<file path="config.mk">
export PLATFORM = asap7
export DESIGN_NAME = hps_frame_read_sequencer
export DESIGN_NICKNAME = d
export VERILOG_FILES = /design/src/rtl/hps_frame_read_sequencer_pkg.sv /design/src/rtl/hps_frame_read_sequencer_sync.sv /design/src/rtl/hps_frame_read_sequencer.sv
export SDC_FILE = /design/constraint.sdc
export NUM_CORES = 1
export LEC_CHECK = 0
export BUFFER_PORTS_ARGS = -buffer_cell BUFx4_ASAP7_75t_R
export CORE_MARGIN = 1
export CORE_UTILIZATION = 30
export CORNER = BC
export DETAILED_ROUTE_END_ITERATION = 8
export GPL_TIMING_DRIVEN = 0
export SYNTH_ARGS = -nofsm -noshare
export SYNTH_HDL_FRONTEND = slang
export SYNTH_SLANG_ARGS = --single-unit
</file>
<file path="constraint.sdc">
# times in ps, capacitances in fF
create_clock -name iCLK -period 682 [get_ports iCLK]
set_input_delay 170.5 -clock iCLK [delete_from_list [all_inputs] [get_ports iCLK]]
set_output_delay 170.5 -clock iCLK [all_outputs]
set_load 1 [all_outputs]
</file>
<file path="src/rtl/hps_frame_read_sequencer_pkg.sv">
// Shared constants and state encoding for the HPS frame read sequencer.
// Frame geometry defaults match a 640x480 frame packed 8 pixels per byte.
package hps_seq_pkg;

    localparam int COLS_BYTES_DEF = 80;
    localparam int ROWS_DEF       = 480;
    localparam int COL_W          = $clog2(COLS_BYTES_DEF);
    localparam int ROW_W          = $clog2(ROWS_DEF);
    localparam int CNT_W          = 32;

    typedef enum logic [3:0] {
        S_IDLE       = 4'd0,
        S_WAIT_SOF   = 4'd1,
        S_CAPTURE    = 4'd2,
        S_DRAIN      = 4'd3,
        S_SERVE_IDLE = 4'd4,
        S_SERVE_WAIT = 4'd5,
        S_SERVE_ACK  = 4'd6,
        S_DONE       = 4'd7,
        S_ERROR      = 4'd8
    } seq_state_t;

endpackage

</file>
<file path="src/rtl/hps_frame_read_sequencer_sync.sv">
// Two-flop synchroniser for a single asynchronous level.
module bit_sync (
    input  logic clk,
    input  logic rst,
    input  logic d,
    output logic q
);

    logic meta;

    always_ff @(posedge clk or posedge rst) begin
        if (rst) begin
            meta <= 1'b0;
            q    <= 1'b0;
        end else begin
            meta <= d;
            q    <= meta;
        end
    end

endmodule

</file>
<file path="src/rtl/hps_frame_read_sequencer.sv">
// Captures one camera frame into SDRAM on HPS request, then serves it byte by byte
// to the HPS through a four-phase req/ack handshake.
module hps_frame_read_sequencer
    import hps_seq_pkg::*;
#(
    parameter int COLS_BYTES  = COLS_BYTES_DEF,
    parameter int ROWS        = ROWS_DEF,
    parameter int RD_LAT      = 2,
    parameter int DRAIN_CYC   = 4096,
    parameter int TIMEOUT_CYC = 50000000
) (
    input  logic             iCLK,
    input  logic             iRST,
    input  logic             iSTART,
    input  logic             iFVAL,
    input  logic             iHPS_REQ,
    input  logic [7:0]       iFIFO_DATA,
    output logic             oFIFO_RD,
    output logic             oFIFO_LOAD,
    output logic             oCAPTURE,
    output logic [7:0]       oDATA,
    output logic             oHPS_ACK,
    output logic [ROW_W-1:0] oROW,
    output logic [COL_W-1:0] oCOL,
    output logic             oDONE,
    output logic             oERR,
    output logic [3:0]       oSTATE
);

    logic start_s, fval_s, req_s;
    logic start_d, fval_d;
    logic start_rise, start_fall, fval_fall;

    bit_sync u_sync_start (.clk(iCLK), .rst(iRST), .d(iSTART),   .q(start_s));
    bit_sync u_sync_fval  (.clk(iCLK), .rst(iRST), .d(iFVAL),    .q(fval_s));
    bit_sync u_sync_req   (.clk(iCLK), .rst(iRST), .d(iHPS_REQ), .q(req_s));

    assign start_rise = start_s & ~start_d;
    assign start_fall = ~start_s & start_d;
    assign fval_fall  = ~fval_s & fval_d;

    seq_state_t       state, nxt;
    logic [CNT_W-1:0] cyc_cnt;
    logic [ROW_W-1:0] row;
    logic [COL_W-1:0] col;
    logic [7:0]       data_q;
    logic             tmo_hit, drain_hit, lat_hit, col_end, last_byte;

    // One cycle counter serves timeout, drain and read latency; it restarts on every state change.
    assign tmo_hit   = (cyc_cnt == CNT_W'(TIMEOUT_CYC - 1));
    assign drain_hit = (cyc_cnt == CNT_W'(DRAIN_CYC - 1));
    assign lat_hit   = (cyc_cnt == CNT_W'(RD_LAT - 1));
    assign col_end   = (col == COL_W'(COLS_BYTES - 1));
    assign last_byte = col_end && (row == ROW_W'(ROWS - 1));

    always_ff @(posedge iCLK or posedge iRST) begin
        if (iRST) state <= S_IDLE;
        else      state <= nxt;
    end

    always_comb begin
        nxt = state;
        if (state != S_IDLE && start_fall) begin
            nxt = S_IDLE;
        end else begin
            case (state)
                S_IDLE:       if (start_rise) nxt = S_WAIT_SOF;
                S_WAIT_SOF:   if (fval_fall) nxt = S_CAPTURE;
                              else if (tmo_hit) nxt = S_ERROR;
                S_CAPTURE:    if (fval_fall) nxt = S_DRAIN;
                              else if (tmo_hit) nxt = S_ERROR;
                S_DRAIN:      if (drain_hit) nxt = S_SERVE_IDLE;
                S_SERVE_IDLE: if (req_s) nxt = S_SERVE_WAIT;
                S_SERVE_WAIT: if (lat_hit) nxt = S_SERVE_ACK;
                S_SERVE_ACK:  if (!req_s) nxt = last_byte ? S_DONE : S_SERVE_IDLE;
                S_DONE:       ;
                S_ERROR:      ;
                default:      nxt = S_IDLE;
            endcase
        end
    end

    // Strobes look at nxt so an abort in the same cycle suppresses them.
    always_comb begin
        oFIFO_LOAD = 1'b0;
        oFIFO_RD   = 1'b0;
        oCAPTURE   = 1'b0;
        oHPS_ACK   = 1'b0;
        oDONE      = 1'b0;
        oERR       = 1'b0;
        case (state)
            S_IDLE:       oFIFO_LOAD = start_rise;
            S_DRAIN:      oFIFO_LOAD = (nxt == S_SERVE_IDLE);
            S_CAPTURE:    oCAPTURE   = 1'b1;
            S_SERVE_IDLE: oFIFO_RD   = (nxt == S_SERVE_WAIT);
            S_SERVE_ACK:  oHPS_ACK   = 1'b1;
            S_DONE:       oDONE      = 1'b1;
            S_ERROR:      oERR       = 1'b1;
            default:      ;
        endcase
    end

    always_ff @(posedge iCLK or posedge iRST) begin
        if (iRST) begin
            start_d <= 1'b0;
            fval_d  <= 1'b0;
            cyc_cnt <= '0;
            row     <= '0;
            col     <= '0;
            data_q  <= '0;
        end else begin
            start_d <= start_s;
            fval_d  <= fval_s;
            cyc_cnt <= (nxt != state) ? '0 : cyc_cnt + 1'b1;
            if (state == S_SERVE_WAIT && nxt == S_SERVE_ACK)
                data_q <= iFIFO_DATA;
            // Position holds on the last byte so DONE still reports it.
            if (state != S_IDLE && nxt == S_IDLE) begin
                row <= '0;
                col <= '0;
            end else if (state == S_SERVE_ACK && nxt == S_SERVE_IDLE) begin
                if (col_end) begin
                    col <= '0;
                    row <= row + 1'b1;
                end else begin
                    col <= col + 1'b1;
                end
            end
        end
    end

    assign oDATA  = data_q;
    assign oROW   = row;
    assign oCOL   = col;
    assign oSTATE = state;

endmodule

</file>
## Word-level counts from Yosys, hierarchy flattened

Cells that the tools add are included.

| storage, ports and cells | value |
|---|---|
| register bits after elaboration | 68 |
| latch bits | 0 |
| RAM bits | 0 |
| memories kept | 0 |
| logic and storage cells | 75 |
| output and inout bits | 34 |
| ROM bits | 0 |
| input port bits | 13 |

| cells by class | value |
|---|---|
| div/mod/pow operators | 0 |
| $mul | 0 |
| order comparisons | 0 |
| reduce and logical (&&, ||, !) cells | 12 |
| bitwise gates (word level) | 6 |
| multiplexer cells | 24 |
| shift-type cells | 0 |
| $add $sub $neg | 3 |
| eq/ne operators | 17 |

Operators by type and width:

| cell | number |
|---|---|
| $mux 4 | 9 |
| $add 32x1->32 const B | 1 |
| $eq 32x1->1 const B | 1 |
| $eq 32x12->1 const B | 1 |
| $eq 32x26->1 const B | 1 |
| $mux 32 | 1 |
| $pmux 4 s8 | 1 |
| $eq 4x3->1 const B | 7 |
| $mux 9 | 3 |
| $mux 7 | 3 |
| $add 9x1->9 const B | 1 |
| $eq 9x9->1 const B | 1 |
| $eq 4x2->1 const B | 2 |
| $logic_not 4->1 | 2 |
| $add 7x1->7 const B | 1 |
| $eq 7x7->1 const B | 1 |
| $logic_and 1x1->1 | 5 |
| $mux 1 | 5 |
| $eq 4x1->1 const B | 1 |
| $eq 4x4->1 const B | 1 |
| $ne 4x4->1 | 1 |
| $reduce_bool 2->1 | 2 |
| $reduce_bool 4->1 | 1 |
| $and 1x1->1 | 3 |
| 5 further kinds | 7 |

## Logic depth before layout (Yosys ltp)

Gate-level depths: netlist (run 1).

| logic depth | value |
|---|---|
| depth after elaboration | 10 |
| mapped depth | 10 |
| gate-level depth less buffers | 7 |

## Hierarchy

A second synthesis (run 1) with hierarchy kept.

| second synthesis, totals | value |
|---|---|
| cells, all modules | 388 |
| area, all modules | 55.856 um2 |

Modules (own cells, without submodules):

| module | sequential area each (um2) | instances | area an instance (um2) | cells each |
|---|---|---|---|---|
| hps_frame_read_sequencer | 23.503 | 1 | 52.794 | 370 |
| bit_sync | 0.758 | 3 | 1.021 | 6 |

## Worst setup path before layout (run 1)

No wires, ideal clock.

| timing | value |
|---|---|
| path kind | reg2out |
| start point | reg cyc_cnt[0] |
| end point | out oFIFO_RD |
| stages on the path, launching flop included | 8 |
| path slack | 294.7 ps |
| arrival time | 216.8 ps |
| buffers on the path | 1 |
| required time | 511.5 ps |
| path through | DFFASRHQNx1 > OR5x1 > OR3x1 > BUFx6f > OR4x2 > AOI22x1 > AOI21x1 > AND4x1 |

| between the ends | value |
|---|---|
| word-level cells in the longest chain between the ends | 7 |
| elaborated cells between the ends (all ways) | 12 |
| those cells by class | eq/ne: 4; mux: 8 |

Ends and longest elaborated chain:

| what | RTL line | text |
|---|---|---|
| from (decl) | hps_frame_read_sequencer.sv:43 | `logic [CNT_W-1:0] cyc_cnt;` |
| from (signal assigned) | hps_frame_read_sequencer.sv:114 | `cyc_cnt <= (nxt != state) ? '0 : cyc_cnt + 1'b1;` |
| $eq 32x26->1 | hps_frame_read_sequencer.sv:50 | `assign tmo_hit = (cyc_cnt == CNT_W'(TIMEOUT_CYC - 1));` |
| $mux 4 | hps_frame_read_sequencer.sv:69, hps_frame_read_sequencer.sv:71 |  |
| $mux 4 (on tied branches) | hps_frame_read_sequencer.sv:68, hps_frame_read_sequencer.sv:70 |  |
| $pmux 4 s8 * | hps_frame_read_sequencer.sv:66 | `case (state)` |
| $mux 4 * | hps_frame_read_sequencer.sv:63 | `if (state != S_IDLE && start_fall) begin` |
| via nxt[0] | hps_frame_read_sequencer.sv:42 | `seq_state_t state, nxt;` |
| $eq 4x3->1 * | hps_frame_read_sequencer.sv:95 | `S_SERVE_IDLE: oFIFO_RD = (nxt == S_SERVE_WAIT);` |
| $mux 1 * | hps_frame_read_sequencer.sv:91 | `case (state)` |
| to (decl) | hps_frame_read_sequencer.sv:18 | `output logic oFIFO_RD,` |

Mark *: on every way through the listed nets, which the timed path passes. The rest lies on a longest branch.

## Final worst setup path (run 1)

Ends and elaborated chain as after synthesis.

==> results.py, run 1 <==
metrics = {
    "outcome": {
        "status": "finished clean",
    },
    "placed_design": {
        "dpl_cell_area_sq_um": 68.8,
        "dp_worst_setup_slack_ps": 259,
        "dpl.hpwl_microns": 947,
        "place.gp.congestion": 0.572,
        "placed_cells": 617,
        "portBuffers": 46,
    },
    "synth": {
        "synth_top_area_cell": "DFFASRHQNx1",
        "synth.distinct_cells": 34,
        "avgSynthCellArea_sq_um": 0.144,
        "syn_area_sq_um": 57.9,
        "synth_top_area_frac": 0.445,
        "synthTopCellsByCount": "DFFASRHQNx1, INVx1, NAND2x1",
        "synthFlopType": "DFFASRHQNx1",
        "synth.ff_latch_count": 68,
        "netlist_instances": 401,
        "yosysWarnings": 1,
        "async_reset_ff_frac": 1.00,
        "synth_seq_area_share": 0.445,
        "synth_area_leaders": "DFFASRHQNx1, AND5x1, AND4x1",
        "synth.most_common_cell": "DFFASRHQNx1",
    },
    "global_route": {
        "overflow": 0,
        "grt_max_degree": 40,
        "grt_pass1_vias": 4017,
        "grtUsageTotal": 0.0627,
        "grt_pass1_wl_mm": 2.02,
    },
    "pwr": {
        "p_int_uw": 276,
        "pwr-share-comb": 0.485,
        "p_switching_uw": 187,
        "switching_share": 0.404,
        "pwr-share-seq": 0.282,
        "power_density_nw_per_um2": 6580,
        "power_leakage_nw": 36.4,
        "power_uw": 464,
        "peakVddDrop_mv": 2.45,
        "clkPwrFrac": 0.233,
    },
    "cts": {
        "clkLatencyLatePin_ps": 48,
        "cts_made_buffers": 9,
        "htree_levels": 3,
        "ctsLongestPathBuffers": 2,
        "holdBufCountCts": 0,
        "cts_tree": "done",
        "cts_setup_buffers": 0,
        "clk_pin_slew_ps": 16,
        "cts-resized-gates": 0,
        "cts_sinks": 68,
        "clk_root_buffer_cell": "BUFx4",
    },
    "routing": {
        "ant_nets": 0,
        "drc_errors": 0,
        "vias": 4420,
        "first_pass_iters": 4,
        "wl_mm": 1.29,
        "drt_iter0_markers": 172,
        "drt-vias-per-instance": 6.99,
        "wire_per_inst_microns": 2.04,
    },
    "timing": {
        "slew_headroom": 0.634,
        "fin_crit_sh": 0.697,
        "finalSetupViolCount": 0,
        "setup_slack_ps": 207,
        "finalClockSkew_ps": 3.19,
        "tns_ps": 0,
        "fmax_mhz": 2100,
        "hold_slack_ps": 29.2,
        "worst_slew_pin_slew_ps": 117,
        "grt_setup_unrepaired": "no",
        "finalHoldViolations": 0,
        "period_minus_slack_ps": 475,
        "finalMaxSlewViolations": 0,
    },
    "critical_path": {
        "path_cells": "OR5x1, OR3x1, BUFx6f, OR4x2, AOI22x1, AOI21x1, AND4x1, BUFx4",
        "crit_buf_inv": 2,
        "startpoint_type": "register",
        "crit_type": "register to primary output",
        "cpPeakStageDelay_ps": 58,
        "cp_slowest_cell": "DFFASRHQNx1",
        "reg2reg_slack_ps": 361,
        "path_max_fanout": 10,
        "r2r_cells": 9,
        "critPathArrivalTime_ps": 305,
        "crit_path_end_kind": "primary output",
        "cpLargestDelayFamily": "simple AND/OR/NAND/NOR gates",
        "reg2reg_from": "cyc_cnt[0]",
        "reg2reg_to": "cyc_cnt[17]",
        "critPathRequiredTime_ps": 511,
    },
    "floorplanning": {
        "die_area_sq_um": 253,
        "die-width_microns": 15.9,
        "die_h_microns": 15.9,
        "io_pins": 47,
        "std_cell_rows": 51,
        "core-area_sq_um": 190,
        "start_util": 0.304,
    },
    "final_layout": {
        "fin_nets": 539,
        "area_delta_synth_final_pct": 21.8,
        "fillCellCount": 896,
        "fin_cells": 632,
        "drive_gt1_frac": 0.287,
        "n_antenna_cell": 0,
        "fin_area_sq_um": 70.5,
        "postLayoutCoreUtil": 0.370,
    },
    "hold_path": {
        "holdPathEnd": "u_sync_start.q",
        "hold_depth": 1,
        "min_from": "u_sync_start.meta",
        "hold_class": "register to register",
    },
    "flow_run": {
        "drv_cap": 0,
    },
}
area by class of cell:
class | instances | area, sq um | share of cell area
tie | 68 | 2.97 | 0.0422
multi-input combinational | 268 | 28.5 | 0.404
clock buffer | 14 | 1.59 | 0.0225
clock inverter | 1 | 0.0729 | 0.00103
inverter | 46 | 2.04 | 0.0290
buffer | 18 | 1.59 | 0.0225
timing repair buffer | 47 | 5.02 | 0.0711
tap | 102 | 2.97 | 0.0422
sequential | 68 | 25.8 | 0.366
cell usage in the layout, fill, tap and decap left out, types with 2 or more instances in the layout:
cell type	synthesis	routed
NAND2x1	32	32
AND2x2	14	14
XOR2x2	11	11
AND5x1	29	29
AOI21x1	3	3
INVx2	1	2
INVx1	45	44
AO21x1	10	10
OA211x2	9	9
BUFx3	4	4
OR5x1	7	7
BUFx4	0	55
OR3x1	24	24
AND4x1	28	28
NOR2x1	11	11
MAJx2	2	2
NAND3x1	3	3
DFFASRHQNx1	68	68
BUFx2	11	13
AO221x1	4	4
OR2x2	12	12
AND3x1	18	18
AO31x2	3	3
TIEHIx1	1	68
OR4x1	15	15
BUFx8	0	3
BUFx6f	3	3
NOR3x1	2	2
OAI21x1	10	10
OA21x2	12	12
XNOR2x2	4	4
metal layers:
layer | wire length (microns) | share of wire | up-vias | global-route usage
M6 | 0 | 0 | 0 | 0
M4 | 105 | 0.082 | 39 | 0.0203
M7 | 0 | 0 | - | 0
M1 | - | - | 1645 | -
M3 | 651 | 0.51 | 239 | 0.128
M5 | 27 | 0.021 | 0 | 0.0158
M2 | 502 | 0.39 | 2497 | 0.142
power by group through the flow:
stage | logic, mW | clock network, mW | registers (mW)
after floorplan | 0.173 | 0 | 0.132
after global placement | 0.222 | 0 | 0.134
after detailed placement | 0.224 | 0 | 0.134
after CTS | 0.225 | 0.110 | 0.131
after global routing | 0.235 | 0.115 | 0.132
final | 0.225 | 0.108 | 0.131
flip-flops by register name (all words and copies together), names as in the netlist:
| register | count |
|---|---|
| u_sync_start.q | 1 |
| cyc_cnt | 32 |
| fval_d | 1 |
| oDATA | 8 |
| u_sync_fval.meta | 1 |
| u_sync_req.q | 1 |
| oCOL | 7 |
| oSTATE | 4 |
| u_sync_fval.q | 1 |
| u_sync_start.meta | 1 |
| oROW | 9 |
| u_sync_req.meta | 1 |
| start_d | 1 |
worst reg2reg max path: cells and delay by family (launching register included):
kind	cells	stage delay, ps
xor gates and xnor gates	1	29
DFF	1	58
AOI/OAI and AO/OA	1	21
and+or+nand+nor	5	156
buffers and inverters	2	43
kinds of logic (layout without fill, tap and decap cells):
family | count (synthesis) | in the layout | synth area share
buffers and inverters | 64 | 126 | 0.0625
other | 1 | 68 | 0.000755
DFF | 68 | 68 | 0.445
adders and majority gates | 2 | 2 | 0.00453
xor gates and xnor gates | 15 | 15 | 0.0416
and+or+nand+nor | 197 | 197 | 0.334
AOI/OAI and AO/OA | 54 | 54 | 0.111
how the worst max path moves through the flow:
| stage | to | startpoint | cells past startpoint | slack [ps] |
|---|---|---|---|---|
| global route | oFIFO_RD | cyc_cnt[0] | 8 | 195 |
| finish | oFIFO_RD | cyc_cnt[0] | 8 | 207 |
| CTS | oFIFO_RD | cyc_cnt[0] | 8 | 205 |
| floorplan | oFIFO_RD | cyc_cnt[0] | 7 | 295 |
| global placement | oFIFO_RD | cyc_cnt[0] | 8 | 261 |
| detailed placement | oFIFO_RD | cyc_cnt[0] | 8 | 259 |
Note: power is estimated with default switching activity, not from simulation.
==> inputs of run 2 (changes only) <==
- clock period: 682 -> 410 ps (I/O delays scaled with it)
==> results.py, run 2 (synthesized netlist as in run 1, its figures left out) <==
metrics = {
    "final_layout": {
        "postLayoutCoreUtil": 0.374,
        "fillCellCount": 899,
        "drive_gt1_frac": 0.299,
        "multiInputGateArea_sq_um": 28.5,
        "largest_reg_flops": 32,
        "register_area_sq_um": 25.8,
        "final_cell_mix": "DFFASRHQNx1, TIEHIx1, BUFx4, INVx1, NAND2x1",
        "regMostFlops": "cyc_cnt",
        "fin_nets": 548,
        "n_antenna_cell": 0,
        "area_delta_synth_final_pct": 23.1,
    },
    "pwr": {
        "power_leakage_nw": 37.5,
        "power_density_nw_per_um2": 11000,
        "clkPwrFrac": 0.229,
        "p_int_uw": 470,
        "pwr-share-seq": 0.273,
        "peakVddDrop_mv": 4.08,
        "p_switching_uw": 316,
        "switching_share": 0.402,
        "pwr-share-comb": 0.498,
    },
    "outcome": {
        "status": "finished clean",
    },
    "critical_path": {
        "crit_path_end_kind": "primary output",
        "critPathArrivalTime_ps": 297,
        "crit_type": "register to primary output",
        "path_max_fanout": 10,
        "critPathRequiredTime_ps": 308,
        "startpoint_type": "register",
    },
    "routing": {
        "wl_mm": 1.30,
        "first_pass_iters": 4,
        "ant_nets": 0,
        "wire_per_inst_microns": 2.02,
        "drt-vias-per-instance": 6.96,
        "vias": 4462,
        "drt_iter0_markers": 125,
        "drc_errors": 0,
    },
    "cts": {
        "cts-resized-gates": 0,
        "cts_tree": "done",
        "htree_levels": 3,
        "cts_sinks": 68,
        "clk_pin_slew_ps": 16,
        "ctsLongestPathBuffers": 2,
        "cts_made_buffers": 9,
        "clkLatencyLatePin_ps": 48,
        "clk_root_buffer_cell": "BUFx4",
    },
    "timing": {
        "finalHoldViolations": 0,
        "tns_ps": 0,
        "hold_slack_ps": 29.4,
        "fmax_mhz": 2500,
        "finalSetupViolCount": 0,
        "grt_setup_unrepaired": "no",
        "finalMaxSlewViolations": 0,
        "worst_slew_pin_slew_ps": 115,
        "slew_headroom": 0.641,
        "finalClockSkew_ps": 3.31,
        "period_minus_slack_ps": 400,
        "fin_crit_sh": 0.974,
    },
    "placed_design": {
        "dpl.hpwl_microns": 947,
        "portBuffers": 46,
        "place.gp.congestion": 0.572,
    },
    "flow_run": {
        "drv_cap": 0,
    },
    "floorplanning": {
        "die_area_sq_um": 253,
        "die-width_microns": 15.9,
        "start_util": 0.304,
        "core-area_sq_um": 190,
        "std_cell_rows": 51,
        "io_pins": 47,
        "die_h_microns": 15.9,
    },
    "global_route": {
        "grtUsageTotal": 0.0627,
        "grt_max_degree": 40,
        "grt_pass1_vias": 4017,
        "grt_pass1_wl_mm": 2.02,
        "overflow": 0,
    },
    "hold_path": {
        "hold_class": "register to register",
    },
}
[run 2: power groups by stage]
stage	Clock [mW]	Sequential, mW	Combinational (mW)
2_1_floorplan	0	0.220	0.288
3_3_place_gp	0	0.222	0.369
3_5_place_dp	0	0.223	0.373
4_1_cts	0.183	0.218	0.375
5_1_grt	0.191	0.216	0.407
6_report	0.180	0.215	0.391
[run 2: worst max-delay path, stage by stage, from the launching register on]
cell and delay [ps]:
DFFASRHQNx1 51, OR5x1 45, OR3x1 29, BUFx6f 19
OR4x2 38, AOI22x1 15, AOI21x1 14, AND4x1 18
BUFx4 19
[run 2: what timing repair did]
action / 4_1_cts / 5_1_grt
setup buffers: 0 / 9
endpoints found under the setup margin: 0 / 1
hold buffers: 0 / 0
[run 2: worst paths after layout]
check / from / endpoint / slack [ps] / cells past startpoint
min reg2reg: u_sync_start.meta / u_sync_start.q / 29 / 1
max in group asynchronous: iRST / oCOL[6] / 271 / 3
max: cyc_cnt[3] / oFIFO_RD / 10 / 8
min in group asynchronous: iRST / cyc_cnt[3] / 77 / 2
min: u_sync_start.meta / u_sync_start.q / 29 / 1
max reg2reg: cyc_cnt[3] / cyc_cnt[17] / 97 / 9
[run 2: final cells by class]
| cell class | count | area share |
|---|---|---|
| multi-input cells | 268 | 0.399 |
| flip-flops and latches | 68 | 0.362 |
| repair buffers | 56 | 0.0814 |
| well taps | 102 | 0.0417 |
| tie cells | 68 | 0.0417 |
| inverters | 46 | 0.0286 |
| clock buffers | 14 | 0.0223 |
| plain buffers | 18 | 0.0223 |
| clock inverters | 1 | 0.00102 |
[run 2: metrics by stage]
stage          total power, mW  setup slack (ps)  std cells  cell area, sq um
2_1_floorplan            0.509              90.7        468              60.8
3_3_place_gp             0.592              56.9        616              68.5
3_5_place_dp             0.596              55.2        617              68.8
4_1_cts                  0.776              1.34        632              70.5
5_1_grt                  0.814             0.648        641              71.3
6_report                 0.786              10.5        641              71.3
[run 2: layer usage]
layer  GRT usage  routed length, microns  vias up
M4        0.0203                     100       37
M2         0.142                     507     2528
M1             -                       -     1663
M7             0                       0        -
M6             0                       0        0
M3         0.128                     661      234
M5        0.0158                      26        0
==> inputs of run 3 (changes only) <==
--- a/constraint.sdc
+++ b/constraint.sdc
@@ -4,2 +4,2 @@
 set_output_delay 102.5 -clock iCLK [all_outputs]
-set_load 1 [all_outputs]
+set_load 10 [all_outputs]
==> results.py, run 3 (synthesized netlist as in run 1, its figures left out) <==
metrics = {
    "hold_path": {
        "holdPathEnd": "u_sync_start.q",
        "hold_class": "register to register",
        "min_from": "u_sync_start.meta",
        "hold_depth": 1,
    },
    "routing": {
        "ant_nets": 0,
        "wire_per_inst_microns": 2.01,
        "drt-vias-per-instance": 7.00,
        "first_pass_iters": 4,
        "drt_iter0_markers": 169,
        "drc_errors": 0,
        "vias": 4519,
        "wl_mm": 1.30,
    },
    "pwr": {
        "clkPwrFrac": 0.211,
        "p_switching_uw": 385,
        "power_uw": 851,
        "pwr-share-comb": 0.537,
        "power_leakage_nw": 38.5,
        "p_int_uw": 465,
        "switching_share": 0.453,
        "peakVddDrop_mv": 4.12,
        "power_density_nw_per_um2": 11900,
        "pwr-share-seq": 0.251,
    },
    "floorplanning": {
        "io_pins": 47,
        "die_area_sq_um": 253,
        "std_cell_rows": 51,
        "die-width_microns": 15.9,
        "die_h_microns": 15.9,
        "start_util": 0.304,
        "core-area_sq_um": 190,
    },
    "global_route": {
        "grt_max_degree": 40,
        "overflow": 0,
        "grtUsageTotal": 0.0630,
        "grt_pass1_vias": 4039,
        "grt_pass1_wl_mm": 2.03,
    },
    "critical_path": {
        "path_cells": "OR4x1, OR5x1, OR5x1, AOI22x1, AOI21x1, AND4x1, BUFx4",
        "path_max_fanout": 5,
        "critPathArrivalTime_ps": 295,
        "cpPeakStageDelay_ps": 52,
        "crit_path_end_kind": "primary output",
        "r2r_cells": 9,
        "cpLargestDelayFamily": "simple AND/OR/NAND/NOR gates",
        "reg2reg_to": "cyc_cnt[17]",
        "crit_buf_inv": 1,
        "reg2reg_from": "cyc_cnt[3]",
        "cp_slowest_cell": "DFFASRHQNx1",
        "startpoint_type": "register",
        "reg2reg_slack_ps": 109,
        "crit_top_cell": "OR5x1",
        "crit_type": "register to primary output",
        "critPathRequiredTime_ps": 308,
    },
    "final_layout": {
        "final_cell_mix": "DFFASRHQNx1, TIEHIx1, BUFx4, INVx1, NAND2x1",
        "largest_reg_flops": 32,
        "drive_gt1_frac": 0.305,
        "area_delta_synth_final_pct": 23.9,
        "regMostFlops": "cyc_cnt",
        "fin_nets": 553,
        "fin_cells": 646,
        "n_antenna_cell": 0,
    },
    "cts": {
        "clk_root_buffer_cell": "BUFx4",
        "clk_pin_slew_ps": 16,
        "clkLatencyLatePin_ps": 48,
        "cts_made_buffers": 9,
        "ctsLongestPathBuffers": 2,
        "cts_sinks": 68,
        "cts_tree": "done",
        "htree_levels": 3,
        "cts-resized-gates": 0,
    },
    "timing": {
        "worst_slew_pin_slew_ps": 117,
        "fin_crit_sh": 0.970,
        "period_minus_slack_ps": 398,
        "slew_headroom": 0.636,
        "finalHoldViolations": 0,
        "hold_slack_ps": 29.2,
        "finalSetupViolCount": 0,
        "finalMaxSlewViolations": 0,
        "grt_setup_unrepaired": "no",
        "tns_ps": 0,
        "fmax_mhz": 2510,
        "finalClockSkew_ps": 3.02,
    },
    "placed_design": {
        "portBuffers": 46,
        "dpl.hpwl_microns": 947,
        "placed_cells": 617,
        "place.gp.congestion": 0.572,
    },
    "flow_run": {
        "drv_cap": 0,
    },
    "outcome": {
        "status": "finished clean",
    },
}
==> run 3: final cells by class <==
type,instances,area [sq um]
fill,896,119
multi-input combinational,268,28.5
sequential,68,25.8
timing repair buffer,61,6.24
tap,102,2.97
tie,68,2.97
inverter,46,2.04
clock buffer,14,1.59
buffer,18,1.59
clock inverter,1,0.0729
==> run 3: how the worst max path moves through the flow <==
stage           startpoint  endpoint  slack, ps  depth (start not counted)
2_1_floorplan      oCOL[4]  oFIFO_RD         57                          6
3_3_place_gp    cyc_cnt[0]  oFIFO_RD         49                          8
3_5_place_dp    cyc_cnt[0]  oFIFO_RD         47                          8
4_1_cts         cyc_cnt[3]  oFIFO_RD        0.8                          8
5_1_grt            oCOL[0]  oFIFO_RD          2                          7
6_report       cyc_cnt[22]  oFIFO_RD         12                          7
==> run 3: routing by layer <==
metal  wire length, microns  track usage  up-vias
M1                        -            -     1673
M2                      505        0.143     2570
M3                      667        0.128      237
M4                      102       0.0203       39
M5                       25       0.0156        0
M6                        0            0        0
M7                        0            0        -
==> run 3: repair_timing <==
item / CTS / global route
endpoints found under the setup margin: 1 / 1
setup buffers: 4 / 10
pin swaps: 1 / 2
endpoints found under the hold margin: 0 / 0
hold buffers: 0 / 0
==> run 3: power by group through the flow <==
stage	clock network [mW]	registers [mW]	logic, mW
detailed placement	0	0.223	0.445
global placement	0	0.222	0.442
floorplan	0	0.220	0.359
CTS	0.183	0.214	0.456
global route	0.191	0.215	0.472
finish	0.180	0.214	0.457
==> run 3: stage by stage <==
| stage | utilization | setup WS, ps | instance area (sq um) |
|---|---|---|---|
| 2_1_floorplan | - | 56.8 | 60.8 |
| 3_3_place_gp | 0.360 | 49.1 | 68.5 |
| 3_5_place_dp | 0.362 | 47.5 | 68.8 |
| 4_1_cts | 0.372 | 0.768 | 70.8 |
| 5_1_grt | 0.377 | 1.75 | 71.7 |
| 6_report | 0.377 | 12.3 | 71.7 |
